==> src/rtl/branch_predictor_if.sv <==
// Lookup, resolve/update and statistics bundle between the MIPS pipeline and
// the branch predictor. The pipeline side uses master; the predictor uses slave.
interface branch_predictor_if;
  logic [31:0] pc;
  logic        btb_hit;
  logic        predict_taken;
  logic [31:0] pred_next_pc;

  logic        update_valid;
  logic [31:0] update_pc;
  logic        update_taken;
  logic [31:0] update_target;
  logic        update_pred_taken;
  logic [31:0] update_pred_target;
  logic        mispredict;
  logic [31:0] correct_pc;

  logic        flush_tbl;
  logic [31:0] branch_count;
  logic [31:0] mispredict_count;

  modport master (
    output pc, update_valid, update_pc, update_taken, update_target,
           update_pred_taken, update_pred_target, flush_tbl,
    input  btb_hit, predict_taken, pred_next_pc, mispredict, correct_pc,
           branch_count, mispredict_count
  );

  modport slave (
    input  pc, update_valid, update_pc, update_taken, update_target,
           update_pred_taken, update_pred_target, flush_tbl,
    output btb_hit, predict_taken, pred_next_pc, mispredict, correct_pc,
           branch_count, mispredict_count
  );
endinterface

==> src/rtl/branch_predictor.sv <==
// Direct-mapped BTB with 2-bit saturating direction counters and mispredict stats.
// Define BRANCH_PREDICTOR_GSHARE_EN to move the counters into a GHR-indexed PHT.
module branch_predictor #(
  parameter int         ENTRIES      = 16,
  parameter logic [1:0] COUNTER_INIT = 2'b01,
  parameter int         GHR_W        = 4
) (
  input logic               CLK,
  input logic               nRST,
  branch_predictor_if.slave bp
);

  localparam int IDX_W = $clog2(ENTRIES);
  localparam int TAG_W = 30 - IDX_W;

  typedef logic [IDX_W-1:0] idx_t;
  typedef logic [TAG_W-1:0] tag_t;

  function automatic logic [1:0] ctr_step(input logic [1:0] ctr, input logic up);
    logic [1:0] result;
    result = ctr;
    if (up && ctr != 2'b11) begin
      result = ctr + 2'b01;
    end else if (!up && ctr != 2'b00) begin
      result = ctr - 2'b01;
    end
    return result;
  endfunction

  logic        valid_q  [ENTRIES];
  logic        valid_d  [ENTRIES];
  tag_t        tag_q    [ENTRIES];
  tag_t        tag_d    [ENTRIES];
  logic [31:0] target_q [ENTRIES];
  logic [31:0] target_d [ENTRIES];

  logic [31:0] branch_count_q;
  logic [31:0] branch_count_d;
  logic [31:0] mispredict_count_q;
  logic [31:0] mispredict_count_d;

  idx_t l_idx;
  tag_t l_tag;
  idx_t u_idx;
  tag_t u_tag;
  logic l_hit;
  logic l_dir;
  logic predict_taken;
  logic mispredict;

  always_comb begin
    l_idx = bp.pc[IDX_W+1:2];
    l_tag = bp.pc[31:IDX_W+2];
    u_idx = bp.update_pc[IDX_W+1:2];
    u_tag = bp.update_pc[31:IDX_W+2];
    l_hit = valid_q[l_idx] && (tag_q[l_idx] == l_tag);
  end

`ifdef BRANCH_PREDICTOR_GSHARE_EN
  logic [1:0]       pht_q [ENTRIES];
  logic [1:0]       pht_d [ENTRIES];
  logic [GHR_W-1:0] ghr_q;
  logic [GHR_W-1:0] ghr_d;
  idx_t             ghr_ext;
  idx_t             u_pidx;
  logic             unused_bits;

  assign ghr_ext     = idx_t'(ghr_q);
  assign u_pidx      = u_idx ^ ghr_ext;
  assign l_dir       = pht_q[l_idx ^ ghr_ext][1];
  assign unused_bits = ^{bp.pc[1:0], bp.update_pc[1:0]};

  // Every resolved branch trains the PHT and shifts committed history, hit or not.
  always_comb begin
    pht_d = pht_q;
    ghr_d = ghr_q;
    if (bp.flush_tbl) begin
      for (int i = 0; i < ENTRIES; i++) begin
        pht_d[i] = COUNTER_INIT;
      end
      ghr_d = '0;
    end else if (bp.update_valid) begin
      pht_d[u_pidx] = ctr_step(pht_q[u_pidx], bp.update_taken);
      ghr_d         = GHR_W'({ghr_q, bp.update_taken});
    end
  end

  always_ff @(posedge CLK or negedge nRST) begin
    if (!nRST) begin
      for (int i = 0; i < ENTRIES; i++) begin
        pht_q[i] <= COUNTER_INIT;
      end
      ghr_q <= '0;
    end else begin
      pht_q <= pht_d;
      ghr_q <= ghr_d;
    end
  end
`else
  logic [1:0] ctr_q [ENTRIES];
  logic [1:0] ctr_d [ENTRIES];
  logic       u_hit;
  logic       unused_bits;

  assign u_hit       = valid_q[u_idx] && (tag_q[u_idx] == u_tag);
  assign l_dir       = ctr_q[l_idx][1];
  assign unused_bits = ^{bp.pc[1:0], bp.update_pc[1:0], GHR_W[0]};

  // Freshly allocated entries start weakly taken, since they were just taken.
  always_comb begin
    ctr_d = ctr_q;
    if (bp.flush_tbl) begin
      for (int i = 0; i < ENTRIES; i++) begin
        ctr_d[i] = COUNTER_INIT;
      end
    end else if (bp.update_valid) begin
      if (u_hit) begin
        ctr_d[u_idx] = ctr_step(ctr_q[u_idx], bp.update_taken);
      end else if (bp.update_taken) begin
        ctr_d[u_idx] = 2'b10;
      end
    end
  end

  always_ff @(posedge CLK or negedge nRST) begin
    if (!nRST) begin
      for (int i = 0; i < ENTRIES; i++) begin
        ctr_q[i] <= COUNTER_INIT;
      end
    end else begin
      ctr_q <= ctr_d;
    end
  end
`endif

  assign predict_taken    = l_hit && l_dir;
  assign bp.btb_hit       = l_hit;
  assign bp.predict_taken = predict_taken;
  assign bp.pred_next_pc  = predict_taken ? target_q[l_idx] : bp.pc + 32'd4;

  always_comb begin
    mispredict = bp.update_valid &&
                 ((bp.update_taken != bp.update_pred_taken) ||
                  (bp.update_taken && (bp.update_target != bp.update_pred_target)));
  end

  assign bp.mispredict       = mispredict;
  assign bp.correct_pc       = bp.update_taken ? bp.update_target : bp.update_pc + 32'd4;
  assign bp.branch_count     = branch_count_q;
  assign bp.mispredict_count = mispredict_count_q;

  // A taken branch either retargets its hit entry or claims the slot; both write
  // the same fields, and a taken miss evicts any aliasing branch.
  always_comb begin
    valid_d  = valid_q;
    tag_d    = tag_q;
    target_d = target_q;
    if (bp.flush_tbl) begin
      for (int i = 0; i < ENTRIES; i++) begin
        valid_d[i] = 1'b0;
      end
    end else if (bp.update_valid && bp.update_taken) begin
      valid_d[u_idx]  = 1'b1;
      tag_d[u_idx]    = u_tag;
      target_d[u_idx] = bp.update_target;
    end
  end

  always_comb begin
    branch_count_d     = branch_count_q + {31'd0, bp.update_valid};
    mispredict_count_d = mispredict_count_q + {31'd0, mispredict};
  end

  always_ff @(posedge CLK or negedge nRST) begin
    if (!nRST) begin
      for (int i = 0; i < ENTRIES; i++) begin
        valid_q[i]  <= 1'b0;
        tag_q[i]    <= '0;
        target_q[i] <= '0;
      end
      branch_count_q     <= '0;
      mispredict_count_q <= '0;
    end else begin
      valid_q            <= valid_d;
      tag_q              <= tag_d;
      target_q           <= target_d;
      branch_count_q     <= branch_count_d;
      mispredict_count_q <= mispredict_count_d;
    end
  end

endmodule

==> src/flat_wrapper.sv <==
// flat-port wrapper written by rule: the top's interface ports become plain ports
module branch_predictor_flat 
#(
  parameter int         ENTRIES      = 16,
  parameter logic [1:0] COUNTER_INIT = 2'b01,
  parameter int         GHR_W        = 4
)
  (CLK, nRST, bp_pc, bp_update_valid, bp_update_pc, bp_update_taken, bp_update_target, bp_update_pred_taken, bp_update_pred_target, bp_flush_tbl, bp_btb_hit, bp_predict_taken, bp_pred_next_pc, bp_mispredict, bp_correct_pc, bp_branch_count, bp_mispredict_count);
  branch_predictor_if bp_i ();
  input logic CLK;
  input logic nRST;
  input wire logic [$bits(bp_i.pc)-1:0] bp_pc;
  input wire logic [$bits(bp_i.update_valid)-1:0] bp_update_valid;
  input wire logic [$bits(bp_i.update_pc)-1:0] bp_update_pc;
  input wire logic [$bits(bp_i.update_taken)-1:0] bp_update_taken;
  input wire logic [$bits(bp_i.update_target)-1:0] bp_update_target;
  input wire logic [$bits(bp_i.update_pred_taken)-1:0] bp_update_pred_taken;
  input wire logic [$bits(bp_i.update_pred_target)-1:0] bp_update_pred_target;
  input wire logic [$bits(bp_i.flush_tbl)-1:0] bp_flush_tbl;
  output wire logic [$bits(bp_i.btb_hit)-1:0] bp_btb_hit;
  output wire logic [$bits(bp_i.predict_taken)-1:0] bp_predict_taken;
  output wire logic [$bits(bp_i.pred_next_pc)-1:0] bp_pred_next_pc;
  output wire logic [$bits(bp_i.mispredict)-1:0] bp_mispredict;
  output wire logic [$bits(bp_i.correct_pc)-1:0] bp_correct_pc;
  output wire logic [$bits(bp_i.branch_count)-1:0] bp_branch_count;
  output wire logic [$bits(bp_i.mispredict_count)-1:0] bp_mispredict_count;
  assign bp_i.pc = bp_pc;
  assign bp_i.update_valid = bp_update_valid;
  assign bp_i.update_pc = bp_update_pc;
  assign bp_i.update_taken = bp_update_taken;
  assign bp_i.update_target = bp_update_target;
  assign bp_i.update_pred_taken = bp_update_pred_taken;
  assign bp_i.update_pred_target = bp_update_pred_target;
  assign bp_i.flush_tbl = bp_flush_tbl;
  assign bp_btb_hit = bp_i.btb_hit;
  assign bp_predict_taken = bp_i.predict_taken;
  assign bp_pred_next_pc = bp_i.pred_next_pc;
  assign bp_mispredict = bp_i.mispredict;
  assign bp_correct_pc = bp_i.correct_pc;
  assign bp_branch_count = bp_i.branch_count;
  assign bp_mispredict_count = bp_i.mispredict_count;
  branch_predictor #(.ENTRIES(ENTRIES), .COUNTER_INIT(COUNTER_INIT), .GHR_W(GHR_W)) u_core (.CLK(CLK), .nRST(nRST), .bp(bp_i));
endmodule
==> config.mk <==
export PLATFORM = ihp-sg13g2
export DESIGN_NAME = branch_predictor_flat
export DESIGN_NICKNAME = d
export VERILOG_FILES = /design/src/rtl/branch_predictor_if.sv /design/src/rtl/branch_predictor.sv /design/src/flat_wrapper.sv
export SDC_FILE = /design/constraint.sdc
export NUM_CORES = 2
export LEC_CHECK = 0
export ABC_AREA = 1
export BUFFER_PORTS_ARGS = -buffer_cell sg13g2_buf_1
export CORE_MARGIN = 20
export CORE_UTILIZATION = 25
export CTS_CLUSTER_SIZE = 7
export DETAILED_ROUTE_END_ITERATION = 8
export GPL_TIMING_DRIVEN = 0
export MAX_ROUTING_LAYER = Metal4
export PLACE_DENSITY_LB_ADDON = 0.25
export SYNTH_ARGS = -nofsm -noshare
export SYNTH_HDL_FRONTEND = slang
export SYNTH_SLANG_ARGS = --single-unit
==> constraint.sdc <==
create_clock -name CLK -period 4.2 [get_ports CLK]
set_input_delay 0.63 -clock CLK [delete_from_list [all_inputs] [get_ports CLK]]
set_output_delay 0.63 -clock CLK [all_outputs]
set_load 0.02 [all_outputs]
Yosys cells after proc, flatten, opt, wreduce, memory -nomap -nowiden
Index checks and enable logic that the tools add are counted.

Flip-flop bits (word level): 1040. Input bits: 134. Output and inout port bits: 131. Word-level logic and storage cells: 149.

Add/subtract/negate cells: 6. $lt $le $gt $ge: 3. Equal/unequal tests: 5. Mux-type cells: 45. Bitwise logic cells: 7. Reductions and logical operators: 17.

Operator list (count): $bwmux W512 (1); $bwmux W416 (1); $mux W32 (9); $bmux W26 S4 (2); $mux W26 (5); $bmux W32 S4 (1); $demux W32 S4 (1); $demux W26 S4 (1); $add A32 B1 Y32 (2); $add A32 B3 Y32 const B (2); $eq A26 B26 Y1 (2); $bwmux W32 (1); $mux W16 (2); $ne A32 B32 Y1 (1); $or A16 B16 Y16 (2); $mux W2 (10); $and A16 B16 Y16 (1); $bmux W2 S4 (2); $not A16 Y16 (1); $ge A5 B5 Y1 const B (2); $not A4 Y5 (2); $logic_and A1 B1 Y1 (9); $bmux W1 S4 (2); $demux W2 S4 (1); 13 further kinds (20).

Depth between registers and ports, before layout
Word-level depth: 15. Mapped depth: 27. Depth with buffers taken out: 22.

Worst setup path before layout
Ideal clock, no wire load.

Kind: input port to output port. Start point: in bp_pc[2]. End point: out bp_pred_next_pc[29]. Arrival: 2875 ps. Data required time: 3570 ps. Slack: 695 ps. Stages on the path: 18. Path buffers: 7. Cell sequence: buf_4 -> nand2_2 -> buf_2 -> inv_1 -> buf_2 -> buf_2 -> buf_1 -> buf_2 -> a221oi_1 -> a221oi_1 -> nand2b_1 -> nand4_1 -> nor4_1 -> nand2_1 -> buf_1 -> inv_1 -> nor2_1 -> a21oi_1.

Longest elaborated chain between the ends: 8. Elaborated cells between the ends (all ways): 18. Classes of those cells: add/sub (1); eq/ne (1); mux (13); bitwise (1); reduce/logical (2).

Ends and longest elaborated chain: start: declaration (line flat_wrapper.sv:12) `input wire logic [$bits(bp_i.pc)-1:0] bp_pc;`; $not A4 Y5 (not written as such) (*) (line branch_predictor.sv:56) `l_hit = valid_q[l_idx] && (tag_q[l_idx] == l_tag);`; $bmux W26 S4 (line branch_predictor.sv:56); $mux W26 (not written as such) (2 in a row) (line branch_predictor.sv:56); $eq A26 B26 Y1 (line branch_predictor.sv:56); $logic_and A1 B1 Y1 (*) (line branch_predictor.sv:56); via bp_btb_hit (line flat_wrapper.sv:20) `output wire logic [$bits(bp_i.btb_hit)-1:0] bp_btb_hit;`; $logic_and A1 B1 Y1 (*) (line branch_predictor.sv:136) `assign predict_taken = l_hit && l_dir;`; via bp_predict_taken (line flat_wrapper.sv:21) `output wire logic [$bits(bp_i.predict_taken)-1:0] bp_predict_taken;`; $mux W32 (*) (line branch_predictor.sv:139) `assign bp.pred_next_pc = predict_taken ? target_q[l_idx] : bp.pc + 32'd4;`; end: declaration (line flat_wrapper.sv:22) `output wire logic [$bits(bp_i.pred_next_pc)-1:0] bp_pred_next_pc;`.

Mark *: on every way through the listed nets, which the timed path passes. The rest lies on a longest branch. The select of a mux whose other input is x is not followed.

Worst setup path after layout
Start point: in bp_update_pc[5]. End point: reg u_core.ctr_q[10] (netlist name).

Longest elaborated chain between the ends: 15. Elaborated cells between the ends (all ways): 37. Classes of those cells: add/sub (2); order compare (2); eq/ne (2); mux (21); bitwise (3); reduce/logical (7).

Ends and longest elaborated chain: start: declaration (line flat_wrapper.sv:14) `input wire logic [$bits(bp_i.update_pc)-1:0] bp_update_pc;`; $not A4 Y5 (not written as such) (*) (line branch_predictor.sv:105, branch_predictor.sv:118, branch_predictor.sv:120); branches (longest 14 deep; another with $sub A2 B1 Y2); end signal: assignment (line branch_predictor.sv:131) `ctr_q <= ctr_d;`; end: declaration (line branch_predictor.sv:100) `logic [1:0] ctr_q [ENTRIES];`.

Every way passes the cells marked *. The select of a mux whose other input is x is not followed. A chain may end at the register's enable or synchronous reset.

==> metrics list <==
- The path with the worst hold slack has its endpoint at u_core.bp.branch_count[0].
- Req. time, crit path: 4.54 ns
* Total placed cells including tap cells: 7277
* Number of unique standard cell types used by synthesis: 36
* Worst-case vdd ir drop: 9990 uV
- Crit path buffers/inverters: 12
- Skew final: 0.0697 ns
* Setup slack of the worst register-to-register path: 1.01 ns
- In the final layout, the share of cells above drive strength 1 is 0.0914.
- Slowest stage cell on the critical path: buf_1
- Critical path launch point type: input pin
- Site Rows: 163
- The core region is 383000 um^2.
- Among the stages of the critical path, the cell type that occurs most often is buf_2.
* Clock Power Share: 0.369
* Headroom to the max-slew limit: 0.729
- Port buffering added 240 buffers.
- Clock tree synthesis selected as its root buffer the cell buf_16.
- Entering global routing, the biggest net connects 17 pins.
* Highest net fanout along the worst path: 8
- In this run the worst hold path is classified as reg -> reg.
* Power spent charging and discharging nets: 6.28 mW
- For this run, the total global-route usage over all layers was measured as 0.180.
* Last weighted congestion value of the routability-driven placer: 0.748
* Tapcells: 0
- Summing all multi-input logic gate instances after layout gives 39900 um^2.
- Portion of total power attributed to sequential cells: 0.526
- Counting cells, the worst reg-to-reg path comes to 22.
- TritonCTS built the clock tree.
- Setup violators final: 18
- The finished layout holds 7625 standard cells, fillers aside.
- Most frequent standard cell in the layout excluding fill and tap cells: buf_1
- The startpoint identified for the worst register-to-register timing path is u_core.tag_q[97].
- The clock tree synthesis step divided the H-tree into 5 levels.
- Result of the run: finished, violations left
- Counting every instance in the synthesized netlist gives 6316.
- Total Routed Length: 463 mm
- At the later pin of the worst-skew pair, clock insertion delay measures 0.49 ns.
* Upper clock frequency limit: 227 MHz
* Power per cell area: 252 nW/um^2
* Proportion of power drawn by combinational gates: 0.105
- At the worst endpoint, the arrival time is 4.76 ns.
- Hold depth: 1
- Setup total negative slack on the finished layout was measured at -2.86 ns.
- Measured on the finished design, the core utilization comes to 0.307.
* Sum of overflow across all layers after global routing: 0
- During I/O placement, the number of pins put on the boundary was 265.
- Die Width: 662 um
* Endpoint of the lowest-slack register-to-register path: u_core.ctr_q[10]
- Detail-routed via count per cell: 7.96
* Violated checks: fanout limit, setup timing
- Internal: 23.4 mW
* Unrepaired setup endpoints after global routing: true
- Number of iterations in the first detailed-routing pass: 5
* Leak pwr: 17300 nW
* Via count of the first global-routing pass: 55500
* Effective utilization at floorplan: 0.253
- Category of the worst setup path capture point: flip-flop
- At the pin with the least slew margin, the transition time is 0.680 ns.
* Number of clock sinks seen by CTS: 1040
* Delay contributed by the slowest stage of the critical path: 0.31 ns
- CTS Buffer Depth: 4
- Post-layout nets: 7731
- Crit path setup slack, layout: -0.215 ns
- Of the total power, the share spent switching nets is 0.212.
- Clk pin slew, worst setup/hold paths: 0.02 ns
* Average wire per cell in the routed design: 60.7 um
- Register bit count reported by yosys: 1040
- Pins over their slew limit: 0
* Number of violations of the max-capacitance limit: 0
- DRC viols: 0
- The library cells used most frequently in the layout, excluding fill and tap cells, are buf_1 (1316), nand2_1 (1272), o21ai_1 (1196).
- Die height: 662 um
- Net Count, Synth: 6450
- The worst hold path begins at u_core.bp.branch_count[0].
* Proportion of synthesized chip area in sequential cells: 0.526
- For the finished layout, the period the worst path requires is 4.41 ns.
* Final Cycle Share: 1.05
- The number of hold-slack violations in the final timing report is 0.
- The count of nets left with antenna violations once routing finished came out at 0.
- Fill cells in the final layout number 25500.
* DRC violation total after the first TritonRoute iteration: 8057
* Area overhead of the layout relative to synthesis: 21.6%
- After synthesis the cells add up to 96800 um^2.
- Via count of the routed design: 60700
- TritonCTS buffer count: 198
* Final HPWL from detailed placement: 371 mm
* Storage element area: 50900 um^2
- Max-fanout violation count: 3
* Type of the worst setup path: in -> reg
- The first global-routing pass estimated 598 mm of wire.
* Initial antenna violation count: 24
* Warning count from the yosys run: 1
- Broken down by cell family, the worst path's largest delay share belongs to buffers and inverters.
- Dividing the synthesized area by the synthesized cell count gives 15.3 um^2.
- Die Outline Area: 439000 um^2
-- metal layers --
| layer | track usage | share of wire | wire length, um | up-vias |
|---|---|---|---|---|
| Metal2 | 0.291 | 0.41 | 192000 | 30400 |
| Metal1 | - | - | - | 25100 |
| Metal3 | 0.216 | 0.46 | 211000 | 5173 |
| Metal5 | - | 0 | 0 | - |
| Metal4 | 0.0246 | 0.13 | 60000 | 0 |
-- timing repair --
action,CTS,global route
setup endpoints to repair,211,90
setup buffers,81,57
endpoints found under the hold margin,0,0
hold buffers,0,0
gates resized for setup,480,136
pin swaps,55,68
-- state kept, by name (all words and copies together), names as in the netlist --
signal                      cells
u_core.valid_q                 16
u_core.tag_q                  416
u_core.ctr_q                   32
u_core.target_q               512
u_core.bp.mispredict_count     32
u_core.bp.branch_count         32
-- cell usage after synthesis --
cell type / n / area [um^2]
and3_1: 4 / 50.8
nand4_1: 39 / 425
inv_4: 1 / 10.9
a21oi_1: 264 / 2400
buf_8: 10 / 236
buf_1: 523 / 3800
dfrbpq_1: 1040 / 50900
nand2b_1: 268 / 2430
buf_2: 69 / 626
a22oi_1: 401 / 4350
mux2_1: 13 / 236
nor4_1: 18 / 196
or4_1: 15 / 218
buf_4: 14 / 203
nand3b_1: 14 / 178
inv_2: 4 / 29.0
or3_1: 2 / 25.4
nor2b_2: 5 / 63.5
or2_1: 4 / 36.3
nor2b_1: 46 / 417
xnor2_1: 57 / 827
xor2_1: 27 / 392
nand2b_2: 1 / 14.5
a221oi_1: 96 / 1390
inv_1: 246 / 1340
and2_1: 36 / 327
nand3_1: 339 / 3080
nor3_2: 9 / 147
a21o_1: 22 / 279
nand2_1: 1287 / 9340
nor2_1: 183 / 1330
nand2_2: 13 / 142
nor3_1: 35 / 318
o21ai_1: 1196 / 10900
nor4_2: 1 / 21.8
nor2_2: 14 / 152
-- through the flow --
step	hold WS (ns)	power (mW)	cell area, um^2	worst slack [ns]
finish	0.278	29.6	118000	-0.215
global route	0.0111	30.2	118000	-0.134
CTS	0.196	29.3	116000	-0.0282
detailed placement	0.273	18.5	104000	-3.17
global placement	0.272	19.6	98600	-24.36
floorplan	0.266	17.0	96800	0.695
-- kinds of logic (layout without fill, tap and decap cells) --
kind of cell              Yosys count  in the layout  share of synthesized area
AOI/OAI and AO/OA                1979           1979                      0.199
xor gates and xnor gates           84             84                     0.0126
buffers and inverters             867           2158                     0.0644
DFF                              1040           1040                      0.526
muxes                              13             13                    0.00244
other                               0             18                          0
and+or+nand+nor                  2333           2333                      0.195
-- power by group through the flow --
stage / combinational, mW / sequential, mW / clock (mW)
floorplan: 1.47 / 15.5 / 0
global route: 3.30 / 15.7 / 11.2
global placement: 2.58 / 17.0 / 0
CTS: 2.94 / 15.6 / 10.8
detailed placement: 2.81 / 15.7 / 0
finish: 3.11 / 15.6 / 10.9
-- final cells by class --
class	count	area share
sequential	1040	0.433
multi-input combinational	4409	0.339
timing repair buffer	1085	0.0864
buffer	612	0.0483
antenna	18	0.000832
inverter	251	0.0122
clock buffer	210	0.0807
-- worst max path at each step --
| stage | start | endpoint | slack [ns] | cells past startpoint |
|---|---|---|---|---|
| floorplan | bp_pc[2] | bp_pred_next_pc[29] | 0.70 | 18 |
| global placement | nRST | u_core.bp.branch_count[23] | -24.36 | 1 |
| detailed placement | bp_pc[2] | bp_pred_next_pc[31] | -3.17 | 28 |
| CTS | bp_pc[2] | bp_pred_next_pc[31] | -0.03 | 27 |
| global route | bp_pc[3] | bp_pred_next_pc[31] | -0.13 | 30 |
| finish | bp_update_pc[5] | u_core.ctr_q[10] | -0.21 | 25 |
(Power assumes the default switching activity.)
